File: src/rtl/shift_right_stage.sv
// Purpose: registered logical right shifter (a >> b) feeding an in-order result FIFO.
// Latency: one cycle from accept to out_valid when the FIFO is empty; one accept and one pop per cycle sustained.
// Backpressure: in_ready drops only when the FIFO is full, decoded from the level register alone.
//
// Ports:
//   clk, rst            single clock, asynchronous active-high reset
//   in_valid/in_ready   operand handshake; in_a is the value, in_b the unsigned shift amount
//   out_valid/out_ready result handshake; out_data = head result, out_sat = head had b >= N
//   level               FIFO occupancy, 0..DEPTH
module shift_right_stage #(
  parameter int N     = 8,
  parameter int DEPTH = 4
) (
  input  logic                     clk,
  input  logic                     rst,
  input  logic                     in_valid,
  output logic                     in_ready,
  input  logic [N-1:0]             in_a,
  input  logic [N-1:0]             in_b,
  output logic                     out_valid,
  input  logic                     out_ready,
  output logic [N-1:0]             out_data,
  output logic                     out_sat,
  output logic [$clog2(DEPTH):0]   level
);

  localparam int AW = $clog2(DEPTH);
  localparam int LW = AW + 1;
  // One extra bit so N itself is representable for the saturation compare.
  localparam logic [N:0]    SHIFT_LIM = (N+1)'(N);
  localparam logic [LW-1:0] FULL_LVL  = LW'(DEPTH);

  logic [N-1:0]     data_mem [DEPTH];
  logic [DEPTH-1:0] sat_mem;
  logic [AW-1:0]    wr_ptr;
  logic [AW-1:0]    rd_ptr;

  logic             push;
  logic             pop;
  logic [N-1:0]     shift_res;
  logic             shift_sat;

  // Every bit of in_b counts: any amount >= N shifts everything out.
  always_comb begin
    shift_sat = ({1'b0, in_b} >= SHIFT_LIM);
    shift_res = '0;
    if (!shift_sat) begin
      shift_res = in_a >> in_b;
    end
  end

  // Handshake flags depend only on the level register, so there is no
  // combinational path from out_ready to in_ready.
  assign in_ready  = (level != FULL_LVL);
  assign out_valid = (level != '0);
  assign push      = in_valid && in_ready;
  assign pop       = out_valid && out_ready;

  assign out_data  = data_mem[rd_ptr];
  assign out_sat   = sat_mem[rd_ptr];

  always_ff @(posedge clk or posedge rst) begin
    if (rst) begin
      wr_ptr  <= '0;
      rd_ptr  <= '0;
      level   <= '0;
      sat_mem <= '0;
      for (int i = 0; i < DEPTH; i++) begin
        data_mem[i] <= '0;
      end
    end else begin
      if (push) begin
        data_mem[wr_ptr] <= shift_res;
        sat_mem[wr_ptr]  <= shift_sat;
        wr_ptr           <= wr_ptr + AW'(1);
      end
      if (pop) begin
        rd_ptr <= rd_ptr + AW'(1);
      end
      // Pointers wrap modulo DEPTH; level alone distinguishes full from empty.
      case ({push, pop})
        2'b10:   level <= level + LW'(1);
        2'b01:   level <= level - LW'(1);
        default: level <= level;
      endcase
    end
  end

endmodule

File: config.mk
export PLATFORM = asap7
export DESIGN_NAME = shift_right_stage
export DESIGN_NICKNAME = d
export VERILOG_FILES = /design/src/rtl/shift_right_stage.sv
export SDC_FILE = /design/constraint.sdc
export NUM_CORES = 1
export LEC_CHECK = 0
export BUFFER_PORTS_ARGS = -buffer_cell BUFx2_ASAP7_75t_R
export CAP_MARGIN = 30
export CORE_MARGIN = 3
export CORE_UTILIZATION = 40
export CORNER = TC
export DETAILED_ROUTE_END_ITERATION = 12
export GPL_TIMING_DRIVEN = 0
export PLACE_DENSITY = 0.66
export SLEW_MARGIN = 20
export SYNTH_ARGS = -nofsm -noshare
export SYNTH_HDL_FRONTEND = slang
export SYNTH_SLANG_ARGS = --single-unit
File: constraint.sdc
# times in ps, capacitances in fF
create_clock -name clk -period 299 [get_ports clk]
set_input_delay 0 -clock clk [delete_from_list [all_inputs] [get_ports clk]]
set_output_delay 0 -clock clk [all_outputs]
set_load 1 [all_outputs]
==> impl_results.md, run 1 <==
- Die Y: 16.2 µm
- Clock buffer count from CTS: 5
- DR iter-0 viols: 49
- Share of layout cells above drive strength 1: 0.444
- Distinct cell type count after synthesis: 33
- Hold Crit Class: input pin to flip-flop
- Startpoint types: flip-flop
- CTS Sinks: 43
- Routed vias: 2963
- # hold bufs at CTS: 9
- Worst-Margin Slew: 83.5 ps
- Reg clk slew, reported paths: 43 ps
- Die Width: 16.2 µm
- Post-Layout Cell Count: 453
- Routed vias/inst: 6.54
- Most frequent cells in the layout: BUFx2, DFFASRHQNx1, TIEHIx1
- Number of max-cap violations: 0
- Worst hold stages: 5
- Core area: 98.7 µm²
- I/O pin cnt: 34
- Placed Area: 48.3 µm²
- Clock skew: 5.14 ps
- R2R Setup Slk: 37 ps
- Top delay family on crit path: buffers and inverters
- Mapped Avg Cell Area: 0.144 µm²
- Setup Viol. Count Final: 0
- Final HPWL DP: 722 µm
- Reg-to-reg critical path endpoint: data_mem[12]$_DFFE_PP0P_
- Reg-to-Reg Start: level[1]$_DFFE_PP0P_
- Status: completed
- Worst-path cell chain: BUFx2 -> BUFx2 -> NAND2x1 -> OA211x2 -> AO21x1 -> BUFx2
- Vias in the first global route: 2786
- Drt total wl: 922 µm
- Drt first pass iters: 4
- Adder and majority gate portion of the synthesized area: 0
- Tcrit/Tclk final: 0.945
- Synthesized area: 41.7 µm²
- Main synth FF type: DFFASRHQNx1
- Most used cell along the critical path: BUFx2
- DR WL/cell: 2.04 µm
- GRT overflow: 0
- Final Hold Vio Count: 0
- Largest net degree at the start of global routing: 20
- First-pass GRT wire length: 1.43 mm
- Xor-xnor portion of the synthesized cell area: 0.0231
- Area Overhead vs Synth: 19.3%
- Register area: 16.3 µm²
- Post-CTS Resized: 0
- Leakage power: 36.7 nW
- Rel. slew slack: 0.739
- Commonest non-fill, non-tap cell in the layout: BUFx2
- DRC Markers: 0
- Compound-gate portion of the synthesized area: 0.309
- Clock tree buffer depth: 2
- Final TNS setup: 0 ps
- Simple logic cell fraction of the synthesized area: 0.195
- Combinational family with the most area after synthesis: compound AO/OA/AOI/OAI gates
- Max incr delay on CP: 62 ps
- Total power: 0.740 mW
- Critical path class: flip-flop to output port
- Clk root buf: BUFx2
- P per Cell Area: 14900 mW/mm²
- Yosys warns: 1
- Number of synthesized register bits: 43
- WHS Endpoint: level[2]$_DFFE_PP0P_
- Clock Latency Late Sink: 55 ps
- Starting density of the core: 0.422
- Worst Path Buf+Inv: 3
- Peak supply drop: 6.02 mV
- Max FO, Critical Path: 10
- FMAX: 3540 MHz
- Final Max Slew Viols: 0
- Worst EP required: 299 ps
- Worst EP arrival: 282 ps
- Filler cell count: 544
- H-tree levels: 2
- IO Port Bufs: 30
- Inst Count DP: 436
- Post-Syn Instances: 290
- Min Clock Period, post-route: 282 ps
- R2R depth: 5
- Unrepaired setup endpoints after global routing: no
- Critical path endpoint category: output port
- Overall Global Routing Usage: 0.0424
- Rows: 36
- Final nets: 400
- Cell area after layout: 49.7 µm²
- DRT antenna net count: 0
- Ys async rst share: 1.00
- Setup bufs post-CTS: 0
- Die ar.: 263 µm²
- Seq/Total Area, Yosys: 0.391
- GPL Wtd Cong: 0.558
- CP max stage cell: DFFASRHQNx1
- Multi-input gate area: 22.0 µm²
- N_diodes: 0
- Hold path start: out_ready
- CTS tree: done
==> cells in the mapped netlist (all sizes together), types with 4 or more instances <==
cell	count	area, µm²
AND2	21	1.84
AND3	15	1.43
AO21	29	2.54
AO211	8	1.87
AO22	4	0.554
AO221	12	1.92
AOI21	6	0.700
BUF	18	2.00
DFFASRHQN	43	16.3
INV	30	1.39
NAND2	18	1.69
NOR2	19	1.66
OA21	17	1.74
OA211	17	1.98
OAI21	10	1.17
OR2	7	0.612
XNOR2	6	0.962
==> stage by stage <==
| step | setup slack, ps | hold slack (ps) | utilization |
|---|---|---|---|
| floorplan | 59.9 | 27.7 | - |
| global placement | 47.7 | 53.5 | 0.484 |
| detailed placement | 46.8 | 9.36 | 0.490 |
| CTS | 14.7 | 0.825 | 0.504 |
| global route | 7.14 | 2.04 | 0.504 |
| finish | 16.6 | 3.99 | 0.504 |
==> how the worst max path moves through the flow <==
| stage | slack, ps | to | depth (start not counted) | startpoint |
|---|---|---|---|---|
| 2_1_floorplan | 60 | data_mem[2]$_DFFE_PP0P_ | 5 | level[1]$_DFFE_PP0P_ |
| 3_3_place_gp | 48 | data_mem[12]$_DFFE_PP0P_ | 5 | level[1]$_DFFE_PP0P_ |
| 3_5_place_dp | 47 | data_mem[12]$_DFFE_PP0P_ | 5 | level[1]$_DFFE_PP0P_ |
| 4_1_cts | 15 | out_data[1] | 6 | rd_ptr[0]$_DFFE_PP0P_ |
| 5_1_grt | 7 | out_data[1] | 6 | rd_ptr[0]$_DFFE_PP0P_ |
| 6_report | 17 | out_data[1] | 6 | rd_ptr[0]$_DFFE_PP0P_ |
==> area by class of cell <==
type	count	area share
Clock inverter	2	0.00352
Tap cell	72	0.0422
Sequential cell	43	0.328
Inverter	30	0.0282
Clock buffer	6	0.0114
Multi-Input combinational cell	198	0.442
Tie cell	43	0.0378
Timing Repair Buffer	41	0.0672
Buffer	18	0.0402
==> flip-flops by register name, summed over array words and instances, names as in the netlist <==
| name | flops |
|---|---|
| wr_ptr | 2 |
| rd_ptr | 2 |
| sat_mem | 4 |
| level | 3 |
| data_mem | 32 |
==> cells by family after synthesis <==
logic type / count (synthesis)
other: 1
AOI/OAI and AO/OA: 106
DFF: 43
buffers and inverters: 48
and+or+nand+nor: 86
xor gates and xnor gates: 6
==> metal layers <==
metal	track usage	wire length, µm
M5	0.0111	21
M4	0.0207	109
M2	0.0888	345
M3	0.0852	445
M7	0	0
M6	0	0
==> power breakdown <==
part	internal [mW]	total (mW)	leakage (nW)	switching, mW
Clock	0.0347	0.0943	0.853	0.0596
Sequential	0.187	0.219	6.85	0.0318
Combinational	0.207	0.427	29.0	0.219
==> tightest hold or removal path, cell delays in order <==
cell	delay, ps
BUFx2	14
BUFx2	22
AO21x1	19
AO222x2	21
INVx1	7
(Power assumes the default switching activity.)
==> run 2: changes to the inputs <==
--- a/config.mk
+++ b/config.mk
@@ -8,11 +8,11 @@
 export BUFFER_PORTS_ARGS = -buffer_cell BUFx2_ASAP7_75t_R
 export CAP_MARGIN = 30
 export CORE_MARGIN = 3
-export CORE_UTILIZATION = 40
+export CORE_UTILIZATION = 47
 export CORNER = TC
 export DETAILED_ROUTE_END_ITERATION = 12
 export GPL_TIMING_DRIVEN = 0
-export PLACE_DENSITY = 0.66
+export PLACE_DENSITY = 0.74
 export SLEW_MARGIN = 20
 export SYNTH_ARGS = -nofsm -noshare
 export SYNTH_HDL_FRONTEND = slang
==> run 2 against run 1 <==
Against the previous run:
- sequential share of layout area up 0.28 points
- fmax up 1.7%
- routed wire length is 5.4% lower
- clock skew up 0.055 ps
- core utilization is 8.8 points higher
- sequential cell count is the same
- global-route usage grew 0.14 points
- largest cell class unchanged
- highest routed layer unchanged
==> impl_results.md, run 2 (synthesis results as in run 1) <==
- Tcrit/Tclk final: 0.928
- Reg clk slew, reported paths: 39 ps
- Overall Global Routing Usage: 0.0438
- Final TNS setup: 0 ps
- N_diodes: 0
- Hold Crit Class: input pin to flip-flop
- Startpoint types: flip-flop
- DR iter-0 viols: 38
- Critical path endpoint category: output port
- CTS Sinks: 43
- Top Registers: data_mem: 32 flops, sat_mem: 4 flops, level: 3 flops
- Biggest register: data_mem
- Area Overhead vs Synth: 18.3%
- DRC Markers: 0
- Setup Viol. Count Final: 0
- H-tree levels: 2
- Clock buffer count from CTS: 5
- Drt first pass iters: 4
- Worst EP required: 299 ps
- DR WL/cell: 1.96 µm
- Max reg flops: 32
- Final Max Slew Viols: 0
- Max FO, Critical Path: 10
- DRT antenna net count: 0
- Cell area after layout: 49.3 µm²
- Rel. slew slack: 0.754
- Filler cell count: 475
- Largest net degree at the start of global routing: 27
- Critical path class: flip-flop to output port
- Status: completed
- Post-CTS Resized: 0
- GRT overflow: 0
- FMAX: 3600 MHz
- Unrepaired setup endpoints after global routing: no
- Internal cell power: 0.437 mW
- CTS tree: done
- Clock network fraction of design power: 0.128
- Core area: 83.2 µm²
- Setup bufs post-CTS: 0
- Rows: 33
- Vias in the first global route: 2702
- Total power: 0.738 mW
- Min Clock Period, post-route: 278 ps
- Register area: 16.3 µm²
- Clk root buf: BUFx2
- I/O pin cnt: 34
- Clock Latency Late Sink: 53 ps
- P per Cell Area: 15000 mW/mm²
- Starting density of the core: 0.501
- Share of layout cells above drive strength 1: 0.439
- Placed Area: 48.0 µm²
- Switching Share: 0.408
- Routed vias/inst: 6.69
- Die ar.: 238 µm²
- Commonest non-fill, non-tap cell in the layout: BUFx2
- GPL Wtd Cong: 0.550
- # hold bufs at CTS: 7
- IO Port Bufs: 30
- Die Y: 15.4 µm
- Final nets: 398
- Number of max-cap violations: 0
- First-pass GRT wire length: 1.39 mm
- Multi-input gate area: 22.0 µm²
- Clock skew: 5.19 ps
- Die Width: 15.4 µm
- Worst EP arrival: 278 ps
- P_sw: 0.301 mW
- Worst-Margin Slew: 78.9 ps
- Most frequent cells in the layout: BUFx2, DFFASRHQNx1, TIEHIx1
- Final Hold Vio Count: 0
- Logic pwr share: 0.575
- Leakage power: 36.4 nW
- Drt total wl: 872 µm
- Peak supply drop: 5.50 mV
- Worst hold margin: 3.72 ps
- Final HPWL DP: 690 µm
- Routed vias: 2971
- Clock tree buffer depth: 2
- Flop pwr share: 0.298
[run 2: per-layer routing]
metal,wire length [µm],up-vias,GRT usage
M7,0,-,0
M6,0,0,0
M5,16,0,0.00788
M4,125,20,0.0241
M3,420,159,0.0870
M2,309,1651,0.0933
M1,-,1141,-
[run 2: through the flow]
step                      cells  utilization  setup WS [ps]
after floorplan             332            -           59.9
final                       444        0.592           21.4
after global routing        444        0.592           9.29
after detailed placement    429        0.576           46.9
after global placement      428        0.572           48.8
after CTS                   443        0.591           19.2
[run 2: cell type report]
cell class / count / share of cell area
sequential: 43 / 0.331
multi-input combinational: 198 / 0.445
timing repair buffer: 39 / 0.0627
inverter: 30 / 0.0284
clock buffer: 7 / 0.0151
buffer: 18 / 0.0405
tie: 43 / 0.0382
tap: 66 / 0.0390
[run 2: power groups by stage]
stage	Sequential (mW)	Clock, mW	Combinational, mW
4_1_cts	0.220	0.0950	0.430
5_1_grt	0.222	0.0993	0.449
2_1_floorplan	0.222	0	0.338
6_report	0.220	0.0942	0.424
3_5_place_dp	0.225	0	0.428
3_3_place_gp	0.224	0	0.421
[run 2: critical path, stage by stage (launching register included)]
cell and delay (ps):
DFFASRHQNx1 61, BUFx2 26, BUFx2 41, NAND2x1 13, OA211x2 36, AO21x1 23, BUFx2 20
[run 2: worst paths after layout]
check	slack [ps]	cells after the start	start	end
max	21	6	rd_ptr[0]$_DFFE_PP0P_	out_data[0]
min	4	4	in_a[7]	data_mem[7]$_DFFE_PP0P_
max reg2reg	39	5	level[1]$_DFFE_PP0P_	data_mem[2]$_DFFE_PP0P_
min reg2reg	56	1	sat_mem[3]$_DFFE_PP0P_	sat_mem[3]$_DFFE_PP0P_
max in group asynchronous	242	6	rst	data_mem[7]$_DFFE_PP0P_
min in group asynchronous	8	6	rst	rd_ptr[0]$_DFFE_PP0P_
